**src/rtl/sweep_pkg.sv**
```systemverilog
// Shared constants for the timing-attack sweep controller.
// State encodings and MCU protocol bytes.
package sweep_pkg;

    typedef logic [2:0] state_t;

    localparam state_t S_IDLE    = 3'd0;
    localparam state_t S_ISSUE   = 3'd1;
    localparam state_t S_MEASURE = 3'd2;
    localparam state_t S_ACCUM   = 3'd3;
    localparam state_t S_COMPARE = 3'd4;
    localparam state_t S_COMMIT  = 3'd5;
    localparam state_t S_DONE    = 3'd6;

    localparam logic [7:0] START_BYTE        = 8'h01;
    localparam logic [7:0] BEGIN_GUESSING    = 8'h02;
    localparam logic [7:0] GUESS_BYTE        = 8'h03;
    localparam logic [7:0] CORRECT_BYTE      = 8'h04;
    localparam logic [7:0] WRONG_BYTE        = 8'h05;
    localparam logic [7:0] START_GUESS_RANGE = 8'h06;

endpackage

```
**src/rtl/timing_sweep_ctrl_if.sv**
```systemverilog
// Handshake bundle between the sweep controller
// and the send_guess transaction engine.
interface timing_sweep_ctrl_if #(
    parameter int CODE_LEN = 2
);
    logic [7:0]            data_from_mcu;
    logic                  waiting_for_reply;
    logic                  begin_transaction;
    logic [8*CODE_LEN-1:0] guess_flat;

    modport master (
        input  data_from_mcu,
        input  waiting_for_reply,
        output begin_transaction,
        output guess_flat
    );

    modport slave (
        output data_from_mcu,
        output waiting_for_reply,
        input  begin_transaction,
        input  guess_flat
    );
endinterface

```
**src/rtl/timing_sweep_ctrl_latency_meter.sv**
```systemverilog
// Saturating reply-latency counter plus the
// ack-timeout counter used while a request is pending.
module latency_meter #(
    parameter int CNT_W = 24,
    parameter int ACK_W = 10
) (
    input  logic             clk,
    input  logic             rst,
    input  logic             clr,
    input  logic             en,
    input  logic             ack_en,
    output logic [CNT_W-1:0] lat,
    output logic [ACK_W-1:0] ack_cnt
);

    logic [CNT_W-1:0] lat_q, lat_d;
    logic [ACK_W-1:0] ack_q, ack_d;

    always_comb begin
        lat_d = lat_q;
        if (clr) begin
            lat_d = '0;
        end else if (en && (lat_q != {CNT_W{1'b1}})) begin
            lat_d = lat_q + 1'b1;
        end
        ack_d = ack_en ? ack_q + 1'b1 : '0;
    end

    always_ff @(posedge clk) begin
        if (rst) begin
            lat_q <= '0;
            ack_q <= '0;
        end else begin
            lat_q <= lat_d;
            ack_q <= ack_d;
        end
    end

    assign lat     = lat_q;
    assign ack_cnt = ack_q;

endmodule

```
**src/rtl/timing_sweep_ctrl.sv**
```systemverilog
// Timing-attack sweep: every candidate is sent REPEATS times,
// latencies are summed and the slowest candidate is committed.
module timing_sweep_ctrl
    import sweep_pkg::*;
#(
    parameter int         CODE_LEN    = 2,
    parameter int         REPEATS     = 4,
    parameter logic [7:0] START_GUESS = START_GUESS_RANGE,
    parameter logic [7:0] END_GUESS   = 8'hFF,
    parameter int         CNT_W       = 24,
    parameter int         ACK_TIMEOUT = 1000
) (
    input  logic                  CLK_50,
    input  logic [0:0]            SW,
    timing_sweep_ctrl_if.master   eng,
    output logic                  busy,
    output logic                  done,
    output logic                  timeout_err,
    output logic [8*CODE_LEN-1:0] code_flat,
    output logic [7:0]            LED
);

    localparam int SUM_W = CNT_W + $clog2(REPEATS);
    localparam int REP_W = (REPEATS > 1) ? $clog2(REPEATS) : 1;
    localparam int POS_W = (CODE_LEN > 1) ? $clog2(CODE_LEN) : 1;
    localparam int ACK_W = $clog2(ACK_TIMEOUT + 1);

    typedef logic [CODE_LEN-1:0][7:0] word_t;

    state_t           state_q, state_d;
    logic [7:0]       cand_q, cand_d;
    logic [POS_W-1:0] pos_q, pos_d;
    logic [REP_W-1:0] rep_q, rep_d;
    logic [SUM_W-1:0] sum_q, sum_d;
    logic [SUM_W-1:0] best_sum_q, best_sum_d;
    logic [7:0]       best_byte_q, best_byte_d;
    word_t            code_q, code_d;
    word_t            guess_q, guess_d;
    logic             done_q, done_d;
    logic             terr_q, terr_d;
    logic             armed_q, armed_d;

    logic             in_issue;
    logic             in_measure;
    logic [CNT_W-1:0] lat;
    logic [ACK_W-1:0] ack_cnt;

    function automatic word_t build_guess(
        input logic [POS_W-1:0] p,
        input logic [7:0]       c,
        input word_t            code
    );
        word_t g;
        for (int k = 0; k < CODE_LEN; k++) begin
            g[k] = (p == POS_W'(k)) ? c : code[k];
        end
        return g;
    endfunction

    assign in_issue   = (state_q == S_ISSUE);
    assign in_measure = (state_q == S_MEASURE);

    latency_meter #(
        .CNT_W (CNT_W),
        .ACK_W (ACK_W)
    ) u_meter (
        .clk     (CLK_50),
        .rst     (SW[0]),
        .clr     (in_issue),
        .en      (in_measure),
        .ack_en  (in_issue),
        .lat     (lat),
        .ack_cnt (ack_cnt)
    );

    always_comb begin
        state_d     = state_q;
        cand_d      = cand_q;
        pos_d       = pos_q;
        rep_d       = rep_q;
        sum_d       = sum_q;
        best_sum_d  = best_sum_q;
        best_byte_d = best_byte_q;
        code_d      = code_q;
        done_d      = done_q;
        terr_d      = terr_q;
        armed_d     = armed_q;

        case (state_q)
            S_IDLE, S_DONE: begin
                // A held start byte must drop once before DONE re-arms
                if (state_q == S_DONE &&
                    eng.data_from_mcu != BEGIN_GUESSING) begin
                    armed_d = 1'b1;
                end
                if (eng.data_from_mcu == BEGIN_GUESSING &&
                    (state_q == S_IDLE || armed_q)) begin
                    state_d     = S_ISSUE;
                    done_d      = 1'b0;
                    terr_d      = 1'b0;
                    armed_d     = 1'b0;
                    pos_d       = '0;
                    rep_d       = '0;
                    sum_d       = '0;
                    best_sum_d  = '0;
                    best_byte_d = START_GUESS;
                    cand_d      = START_GUESS;
                end
            end
            S_ISSUE: begin
                if (eng.waiting_for_reply) begin
                    state_d = S_MEASURE;
                end else if (ack_cnt == ACK_W'(ACK_TIMEOUT - 1)) begin
                    terr_d  = 1'b1;
                    state_d = S_ACCUM;
                end
            end
            S_MEASURE: begin
                if (!eng.waiting_for_reply) begin
                    state_d = S_ACCUM;
                end
            end
            S_ACCUM: begin
                // lat is still zero after a timeout, so it adds nothing
                sum_d = sum_q + SUM_W'(lat);
                rep_d = rep_q + 1'b1;
                if (rep_q == REP_W'(REPEATS - 1)) begin
                    state_d = S_COMPARE;
                end else begin
                    state_d = S_ISSUE;
                end
            end
            S_COMPARE: begin
                if (sum_q > best_sum_q) begin
                    best_sum_d  = sum_q;
                    best_byte_d = cand_q;
                end
                sum_d = '0;
                rep_d = '0;
                if (cand_q == END_GUESS) begin
                    state_d = S_COMMIT;
                end else begin
                    cand_d  = cand_q + 8'd1;
                    state_d = S_ISSUE;
                end
            end
            S_COMMIT: begin
                code_d[pos_q] = best_byte_q;
                cand_d        = START_GUESS;
                best_sum_d    = '0;
                best_byte_d   = START_GUESS;
                if (pos_q == POS_W'(CODE_LEN - 1)) begin
                    done_d  = 1'b1;
                    state_d = S_DONE;
                end else begin
                    pos_d   = pos_q + 1'b1;
                    state_d = S_ISSUE;
                end
            end
            default: begin
                state_d = S_IDLE;
            end
        endcase

        guess_d = build_guess(pos_d, cand_d, code_d);
    end

    always_ff @(posedge CLK_50) begin
        if (SW[0]) begin
            state_q     <= S_IDLE;
            cand_q      <= START_GUESS;
            pos_q       <= '0;
            rep_q       <= '0;
            sum_q       <= '0;
            best_sum_q  <= '0;
            best_byte_q <= START_GUESS;
            code_q      <= '0;
            guess_q     <= build_guess('0, START_GUESS, '0);
            done_q      <= 1'b0;
            terr_q      <= 1'b0;
            armed_q     <= 1'b0;
        end else begin
            state_q     <= state_d;
            cand_q      <= cand_d;
            pos_q       <= pos_d;
            rep_q       <= rep_d;
            sum_q       <= sum_d;
            best_sum_q  <= best_sum_d;
            best_byte_q <= best_byte_d;
            code_q      <= code_d;
            guess_q     <= guess_d;
            done_q      <= done_d;
            terr_q      <= terr_d;
            armed_q     <= armed_d;
        end
    end

    assign eng.begin_transaction = in_issue;
    assign eng.guess_flat        = guess_q;
    assign busy        = (state_q != S_IDLE) && (state_q != S_DONE);
    assign done        = done_q;
    assign timeout_err = terr_q;
    assign code_flat   = code_q;
    assign LED         = cand_q;

endmodule

```
**src/flat_wrapper.sv**
```systemverilog
// flat-port wrapper written by rule: the top's interface ports become plain ports
module timing_sweep_ctrl_flat import sweep_pkg::*;
#(
    parameter int         CODE_LEN    = 2,
    parameter int         REPEATS     = 4,
    parameter logic [7:0] START_GUESS = START_GUESS_RANGE,
    parameter logic [7:0] END_GUESS   = 8'hFF,
    parameter int         CNT_W       = 24,
    parameter int         ACK_TIMEOUT = 1000
)
  (CLK_50, SW, busy, done, timeout_err, code_flat, LED, eng_data_from_mcu, eng_waiting_for_reply, eng_begin_transaction, eng_guess_flat);
  timing_sweep_ctrl_if #(.CODE_LEN(CODE_LEN)) eng_i ();
  input  logic CLK_50;
  input  logic [0:0] SW;
  output logic busy;
  output logic done;
  output logic timeout_err;
  output logic [8*CODE_LEN-1:0] code_flat;
  output logic [7:0] LED;
  input wire logic [$bits(eng_i.data_from_mcu)-1:0] eng_data_from_mcu;
  input wire logic [$bits(eng_i.waiting_for_reply)-1:0] eng_waiting_for_reply;
  output wire logic [$bits(eng_i.begin_transaction)-1:0] eng_begin_transaction;
  output wire logic [$bits(eng_i.guess_flat)-1:0] eng_guess_flat;
  assign eng_i.data_from_mcu = eng_data_from_mcu;
  assign eng_i.waiting_for_reply = eng_waiting_for_reply;
  assign eng_begin_transaction = eng_i.begin_transaction;
  assign eng_guess_flat = eng_i.guess_flat;
  timing_sweep_ctrl #(.CODE_LEN(CODE_LEN), .REPEATS(REPEATS), .START_GUESS(START_GUESS), .END_GUESS(END_GUESS), .CNT_W(CNT_W), .ACK_TIMEOUT(ACK_TIMEOUT)) u_core (.CLK_50(CLK_50), .SW(SW), .eng(eng_i), .busy(busy), .done(done), .timeout_err(timeout_err), .code_flat(code_flat), .LED(LED));
endmodule
```
**config.mk**
```make
export PLATFORM = asap7
export DESIGN_NAME = timing_sweep_ctrl_flat
export DESIGN_NICKNAME = d
export VERILOG_FILES = /design/src/rtl/sweep_pkg.sv /design/src/rtl/timing_sweep_ctrl_if.sv /design/src/rtl/timing_sweep_ctrl_latency_meter.sv /design/src/rtl/timing_sweep_ctrl.sv /design/src/flat_wrapper.sv
export SDC_FILE = /design/constraint.sdc
export NUM_CORES = 1
export LEC_CHECK = 0
export BUFFER_PORTS_ARGS = -buffer_cell BUFx2_ASAP7_75t_R
export CORE_UTILIZATION = 40
export CORNER = BC
export DETAILED_ROUTE_END_ITERATION = 8
export GPL_ROUTABILITY_DRIVEN = 0
export SLEW_MARGIN = 0
export SYNTH_ARGS = -nofsm -noshare
export SYNTH_HDL_FRONTEND = slang
export SYNTH_SLANG_ARGS = --single-unit
```
**constraint.sdc**
```tcl
# times in ps, capacitances in fF
create_clock -name CLK_50 -period 750 [get_ports CLK_50]
set_input_delay 112.5 -clock CLK_50 [delete_from_list [all_inputs] [get_ports CLK_50]]
set_output_delay 112.5 -clock CLK_50 [all_outputs]
set_load 1 [all_outputs]
```
Word-level counts from Yosys, hierarchy flattened
Index checks and enable logic that the tools add are counted.
W data, S select, Z words.
- register bits: 143
- latch bits: 0
- bits in writable memories: 0
- bits in read-only memories: 0
- bits of input ports: 11
- output and inout port bits: 44
- logic and storage cells: 105
- memories kept: 0
- $add $sub $neg: 6
- multipliers: 0
- div/mod/pow operators: 0
- $lt $le $gt $ge: 3
- eq/ne operators: 20
- shifts and indexed selects: 0
- mux-type cells: 37
- bitwise gates (word level): 1
- reductions and logical operators: 22
- operator list (kind ; count):
    $pmux W26 S3 ; 2
    $mux W8 ; 7
    $mux W26 ; 2
    $pmux W8 S3 ; 2
    $add A26 B24 Y26 ; 1
    $gt A26 B26 Y1 ; 1
    $add A24 B1 Y24 const B ; 1
    $ne A24 B24 Y1 const B ; 1
    $mux W3 ; 7
    $pmux W3 S6 ; 1
    $bwmux W16 ; 1
    $mux W16 ; 1
    $add A10 B1 Y10 const B ; 1
    $eq A10 B10 Y1 const B ; 1
    $eq A3 B3 Y1 const B ; 3
    $reduce_and A3 Y1 ; 3
    $reduce_bool A3 Y1 ; 3
    $add A8 B1 Y8 const B ; 1
    $demux W8 S1 ; 1
    $eq A8 B2 Y1 const B ; 1
    $eq A8 B8 Y1 const B ; 1
    $mux W1 ; 8
    $ne A2 B1 Y1 const B ; 4
    $ne A8 B2 Y1 const B ; 1
    21 further kinds ; 34

Depth between registers and ports, before layout
Gate-level depths: netlist of the first run.
- depth in word-level cells: 7
- gate-level depth with buffers: 12
- depth with buffers taken out: 11

Modules after synthesis
A second synthesis of the first run with hierarchy kept.
- cell total of the unflattened synthesis: 1098
- area total of the unflattened synthesis: 138.991 um^2
- by module, submodules not included (module ; instances ; cells each ; area each (um^2) ; sequential area each (um^2)):
    timing_sweep_ctrl ; 1 ; 899 ; 113.957 ; 31.784
    latency_meter ; 1 ; 199 ; 25.034 ; 9.914

Worst setup path before layout of the first run
No wires, ideal clock.
- kind: input -> register
- start point: input port eng_data_from_mcu[5]
- end point: register u_core.best_sum_q[16]
- library setup time: 13.8 ps
- arrival time: 325.9 ps
- required time: 736.2 ps
- path slack: 410.2 ps
- cell stages on the path: 9
- buffers on the path: 1
- cell sequence: OR4x1 OR5x1 NOR3x1 OR2x2 OA211x2 INVx1 OR3x1 BUFx3 OAI22x1
- longest elaborated chain between the ends: 4
- ends and longest elaborated chain (item ; line ; RTL):
    start, declared ; flat_wrapper.sv:20 ; input wire logic [$bits(eng_i.data_from_mcu)-1:0] eng_data_from_mcu;
    $eq A8 B2 Y1 ; timing_sweep_ctrl.sv:96 ; if (eng.data_from_mcu == BEGIN_GUESSING &&
    $logic_and A1 B1 Y1 ; timing_sweep_ctrl.sv:96 ;
    $ne A2 B1 Y1 (no source line) ; -- ;
    $reduce_and A3 Y1 (no source line) ; -- ;
    end signal, assigned ; timing_sweep_ctrl.sv:188 ; best_sum_q <= best_sum_d;
    end, declared ; timing_sweep_ctrl.sv:35 ; logic [SUM_W-1:0] best_sum_q, best_sum_d;
No other way between the ends.
A chain may end at the register's enable or synchronous reset.

Worst setup path in the final report of the first run
- start point: input port eng_data_from_mcu[5]
- end point: register u_core.best_sum_q[5]
Same word-level chain as after synthesis.

==> metrics.csv, run 1 <==
metric,value,unit
syn_area,125,sq um
utilization,0.429,
final_common_cell,DFFHQNx1,
fp.dieW,19.7,microns
dp_hpwl,1.68,mm
final_max_slew_viol_count,0,
vias,8223,
tightestPinTransition,258,ps
fin_nets,982,
synth_simple_gate_area_frac,0.245,
final_cell_mix,"143 x DFFHQNx1, 99 x INVx1, 67 x NAND2x1, 54 x BUFx2, 52 x AND3x1",
synth_xor_area_frac,0.0834,
antennaDiodeCount,0,
postLayoutSetupSlackWorst,358,ps
ir_worst_vdd,1.96,mV
status,"complete, no violations",
synthCells,977,
finalSetupViolCount,0,
wl_per_cell,2.09,microns
fin_crit_sh,0.523,
postCtsSetupBuffers,0,
synthArstFlopShare,0,
cp_top_family,simple AND/OR/NAND/NOR gates,
synth_comb_area_leader,simple AND/OR/NAND/NOR gates,
worst-path-max-fanout,31,
post_cts_resized,0,
maxSlewHeadroom,0.195,
startpoint_type,input port,
worstPathArrival,435,ps
syn_area_per_cell,0.128,sq um
cts_tree,built,
clockBufferDepth,2,
setup_tns,0,ps
clock.fmax,2550,MHz
min_period,392,ps
required,793,ps
drt_iter0_drc,153,
cts_sinks,143,
crit_slowest_cell,OR3x1,
whs,36.2,ps
path_clk_slew,13,ps
path_cells,BUFx2 > OR4x1 > OR5x1 > NOR3x1 > OR2x2 > OA211x2 > INVx1 > OR3x1 > OAI22x1,
synth-seq-cells,143,
num_rows,65,
ys.flop_type,DFFHQNx1,
yosys.area_share.adder,0.0299,
placed_area,126,sq um
fin_skew,6.24,ps
routed_wl,2.32,mm
endpoint_kind,register,
overflow,0,
p_leak,89.8,nW
power_density,5740,nW/um^2
grt_max_degree,40,
rsz0062_at_grt,no,
htreeDepth,4,
track_usage,0.0729,
ant_nets,0,
cp_num_buf_inv,2,
clock-root-buffer,BUFx4,
die_area,388,sq um
preCtsSetupSlack,310,ps
initial_utilization,0.404,
cpPeakStageDelay,110,ps
grt_first_pass_wirelength,3.69,mm
num_io_pins,55,
synth_compound_area_frac,0.219,
min_path_type,reg -> reg,
core_area,310,sq um
hold_viol,0,
synth_cell_type_count,48,
die_h,19.7,microns
final_area,133,sq um
drc,0,
port_buffers,54,
numCtsBuffers,17,
syn-num-nets,989,
critPathKind,in -> reg,
drive_gt1_frac,0.371,
hold_buffers,0,
grt_pass1_vias,7563,
clock_latency,65,ps
max-cap-violations,0,
syn_to_final_growth,6.14,%
synth_seq_area_share,0.333,
viasPerCell,7.39,
drt_first_pass_iters,4,
yosys_warnings,1,
## cell families after synthesis
logic type,count (synthesis)
AO/OA/AOI/OAI,226
XOR/XNOR,65
adder cells (fa/ha/maj),28
buffers and inverters,181
flip-flops,143
AND/OR/NAND/NOR,334
## cell type report
class                   count  area, sq um
well taps                 130         3.79
flip-flops and latches    143         41.7
multi-input cells         653         72.2
inverters                  99         4.33
clock buffers              19         4.04
fillers                  1541          177
repair buffers             56         4.11
clock inverters            13         2.65
## metrics by stage
step | power, mW | instances
after detailed placement | 0.457 | 1081
after global placement | 0.457 | 1081
final | 0.763 | 1113
after global routing | 0.782 | 1113
after floorplan | 0.441 | 977
after CTS | 0.767 | 1113
## power by group
group          leakage (nW)  internal [mW]  switching (mW)
clock                  5.25          0.169           0.147
sequential             23.3          0.309          0.0150
combinational          61.2         0.0514          0.0704
total                  89.8          0.530           0.233
## flip-flops by register name (all words and copies together), names as in the netlist
| register | cells |
|---|---|
| u_core.best_sum_q | 26 |
| u_core.sum_q | 26 |
| u_core.u_meter.lat | 24 |
| u_core.code_flat | 16 |
| u_core.eng.guess_flat | 16 |
| u_core.u_meter.ack_cnt | 10 |
| u_core.LED | 8 |
| u_core.best_byte_q | 8 |
| u_core.state_q | 3 |
| u_core.rep_q | 2 |
| u_core.armed_q | 1 |
| u_core.done | 1 |
| u_core.pos_q | 1 |
| u_core.timeout_err | 1 |
## layer usage
metal	routed length [microns]	share of wire	up-vias	GRT usage
M5	59	0.025	0	0.0169
M1	-	-	3306	-
M7	0	0	-	0
M6	0	0	0	0
M3	1140	0.49	278	0.149
M4	120	0.052	59	0.0138
M2	1010	0.43	4580	0.173
## cell usage after synthesis (all sizes together), types with 14 or more instances
master	count	area, sq um
OAI22	34	4.96
OR4	19	1.98
MAJ	27	3.54
XNOR2	30	4.81
DFFHQN	143	41.7
AO21	42	3.67
INV	99	4.33
BUF	82	6.91
AND3	53	4.65
NOR2	35	3.06
AND2	42	3.67
AOI21	18	2.10
OA211	36	4.20
XOR2	35	5.63
OR2	43	3.88
OR3	54	4.86
OAI21	14	1.63
NAND2	68	6.01
OA21	39	3.98
## worst register-to-register path: cells and delay by family, from the launching register on
family / cells / stage delay (ps)
AO/OA/AOI/OAI: 1 / 20
AND/OR/NAND/NOR: 4 / 239
XOR/XNOR: 1 / 28
flip-flops: 1 / 60
buffers and inverters: 1 / 36
## path summary, 6_finish.rpt
kind / from / endpoint / slack (ps) / cells past startpoint
max: eng_data_from_mcu[5] / u_core.best_sum_q[5]$_SDFFE_PP0P_ / 358 / 9
min: u_core.timeout_err$_SDFFE_PP0P_ / u_core.timeout_err$_SDFFE_PP0P_ / 36 / 1
max reg2reg: u_core.state_q[0]$_SDFFE_PP0P_ / u_core.sum_q[24]$_SDFFE_PP0P_ / 361 / 7
min reg2reg: u_core.timeout_err$_SDFFE_PP0P_ / u_core.timeout_err$_SDFFE_PP0P_ / 36 / 1
(Power assumes the default switching activity.)
==> inputs of run 2 (changes only) <==
- clock period: 750 -> 350 ps (I/O delays scaled with it)
==> metrics.csv, run 2 (synthesis results as in run 1) <==
metric,value,unit,change
status,"complete, no violations",,unchanged
final_cell_mix,"143 x DFFHQNx1, 99 x INVx1, 67 x NAND2x1, 54 x BUFx2, 52 x AND3x1",,unchanged
grt_max_degree,40,,unchanged
setup_tns,0,ps,unchanged
worstPathArrival,358,ps,was 435 ps
clockBufferDepth,2,,unchanged
fin_crit_sh,0.882,,
viasPerCell,7.40,,was 7.39
endpoint_kind,register,,unchanged
fp.dieW,19.7,microns,unchanged
post_cts_resized,0,,unchanged
startpoint_type,register,,was input port
rrSetupSlack,41,ps,was 361 ps
power_density,12100,nW/um^2,was 5740 nW/um^2
clock-root-buffer,BUFx4,,unchanged
clock.fmax,3240,MHz,
cp-startpoint,u_core.sum_q[16]$_SDFFE_PP0P_,,was eng_data_from_mcu[5]
routed_wl,2.46,mm,was 2.32 mm
p_clk_frac,0.415,,about the same
path_clk_slew,15,ps,was 13 ps
hold_viol,0,,unchanged
fin_skew,5.31,ps,was 6.24 ps
endpoint,u_core.best_sum_q[16]$_SDFFE_PP0P_,,was u_core.best_sum_q[5]$_SDFFE_PP0P_
hold_buffers,0,,unchanged
initial_utilization,0.404,,unchanged
drc,0,,unchanged
die_area,388,sq um,unchanged
rr_worst_depth,9,,was 7
tightestPinTransition,122,ps,was 258 ps
p_int,1.14,mW,was 0.530 mW
pwr-share-seq,0.422,,was 0.425
drt_first_pass_iters,4,,unchanged
drt_iter0_drc,174,,was 153
max-cap-violations,0,,unchanged
cts_tree,built,,unchanged
overflow,0,,unchanged
syn_to_final_growth,8.60,%,was 6.14%
ant_nets,0,,unchanged
rsz0062_at_grt,no,,unchanged
vias,8454,,was 8223
m3_length,1.17,mm,was 1.14 mm
grt_first_pass_wirelength,3.87,mm,was 3.69 mm
wl_m2,1.11,mm,was 1.01 mm
p_sw,0.505,mW,was 0.233 mW
p_leak,94.3,nW,was 89.8 nW
final_max_slew_viol_count,0,,unchanged
postCtsSetupBuffers,0,,unchanged
htreeDepth,4,,unchanged
track_usage,0.0779,,was 0.0729
clock_latency,65,ps,about the same
ir_worst_vdd,5.42,mV,was 1.96 mV
wl_per_cell,2.16,microns,was 2.09 microns
nFillCells,1561,,was 1541
antennaDiodeCount,0,,unchanged
min_period,309,ps,
fin_cells,1142,,was 1113
grt_pass1_vias,7625,,was 7563
min_path_type,in -> reg,,was reg -> reg
port_buffers,54,,unchanged
die_h,19.7,microns,unchanged
pwr-share-comb,0.163,,was 0.160
timing.rr.start,u_core.sum_q[16]$_SDFFE_PP0P_,,was u_core.state_q[0]$_SDFFE_PP0P_
final_common_cell,DFFHQNx1,,unchanged
maxSlewHeadroom,0.619,,was 0.195
dr_wl_m4,129,microns,was 120 microns
dp_hpwl,1.78,mm,was 1.68 mm
num_io_pins,55,,unchanged
drive_gt1_frac,0.389,,was 0.371
netSwitchingFraction,0.307,,was 0.305
required,399,ps,was 793 ps
finalSetupViolCount,0,,unchanged
critPathKind,reg -> reg,,was in -> reg
worst-path-max-fanout,19,,was 31
dp_cells,1110,,was 1081
cts_sinks,143,,unchanged
num_rows,65,,unchanged
r2r_end,u_core.best_sum_q[16]$_SDFFE_PP0P_,,was u_core.sum_q[24]$_SDFFE_PP0P_
fin_nets,1011,,was 982
numCtsBuffers,17,,unchanged
core_area,310,sq um,unchanged
## run 2: per-layer routing
layer / vias up / track usage / part of all wire
M1: 3364 / - / -
M2: 4703 / 0.194 / 0.45
M3: 322 / 0.152 / 0.47
M4: 65 / 0.0156 / 0.052
M5: 0 / 0.0165 / 0.024
M6: 0 / 0 / 0
M7: - / 0 / 0
## run 2: stage by stage
| step | cell area (sq um) | setup WS, ps | hold WS [ps] | utilization | power, mW |
|---|---|---|---|---|---|
| floorplan | 125 | 50.3 | 34.3 | - | 0.944 |
| global placement | 129 | 41.0 | 35.4 | 0.416 | 0.985 |
| detailed placement | 129 | 39.5 | 35.6 | 0.416 | 0.985 |
| CTS | 136 | 40.6 | 6.47 | 0.439 | 1.66 |
| global route | 136 | 34.3 | 5.21 | 0.439 | 1.69 |
| finish | 136 | 41.2 | 8.42 | 0.439 | 1.65 |
## run 2: worst min path at each step
stage	cells past startpoint	endpoint	slack, ps	from
after floorplan	1	u_core.best_sum_q[1]$_SDFFE_PP0P_	34	u_core.best_sum_q[1]$_SDFFE_PP0P_
after CTS	3	u_core.timeout_err$_SDFFE_PP0P_	6	eng_waiting_for_reply
after global placement	1	u_core.best_sum_q[1]$_SDFFE_PP0P_	35	u_core.best_sum_q[1]$_SDFFE_PP0P_
after detailed placement	1	u_core.best_sum_q[1]$_SDFFE_PP0P_	36	u_core.best_sum_q[1]$_SDFFE_PP0P_
after global routing	3	u_core.timeout_err$_SDFFE_PP0P_	5	eng_waiting_for_reply
final	3	u_core.timeout_err$_SDFFE_PP0P_	8	eng_waiting_for_reply
## run 2: power by group through the flow
stage / combinational, mW / clock [mW] / sequential, mW
6_report: 0.268 / 0.682 / 0.695
3_5_place_dp: 0.269 / 0 / 0.716
2_1_floorplan: 0.249 / 0 / 0.696
3_3_place_gp: 0.269 / 0 / 0.716
5_1_grt: 0.281 / 0.709 / 0.697
4_1_cts: 0.270 / 0.689 / 0.696
## run 2: critical path, cell delays in order, from the launching register on
cell and delay (ps):
DFFHQNx1 56, XNOR2x2 31, OA211x2 26, OA211x2 27
AO221x1 22, AO221x1 21, OA211x2 26, OR3x1 25
BUFx3 34, OAI22x1 17
## run 2: cell type report
class / instances / area, sq um / area share
flip-flops and latches: 143 / 41.7 / 0.307
clock buffers: 19 / 4.04 / 0.0297
well taps: 130 / 3.79 / 0.0279
repair buffers: 85 / 6.77 / 0.0498
clock inverters: 13 / 3.08 / 0.0226
inverters: 99 / 4.33 / 0.0319
multi-input cells: 653 / 72.2 / 0.531
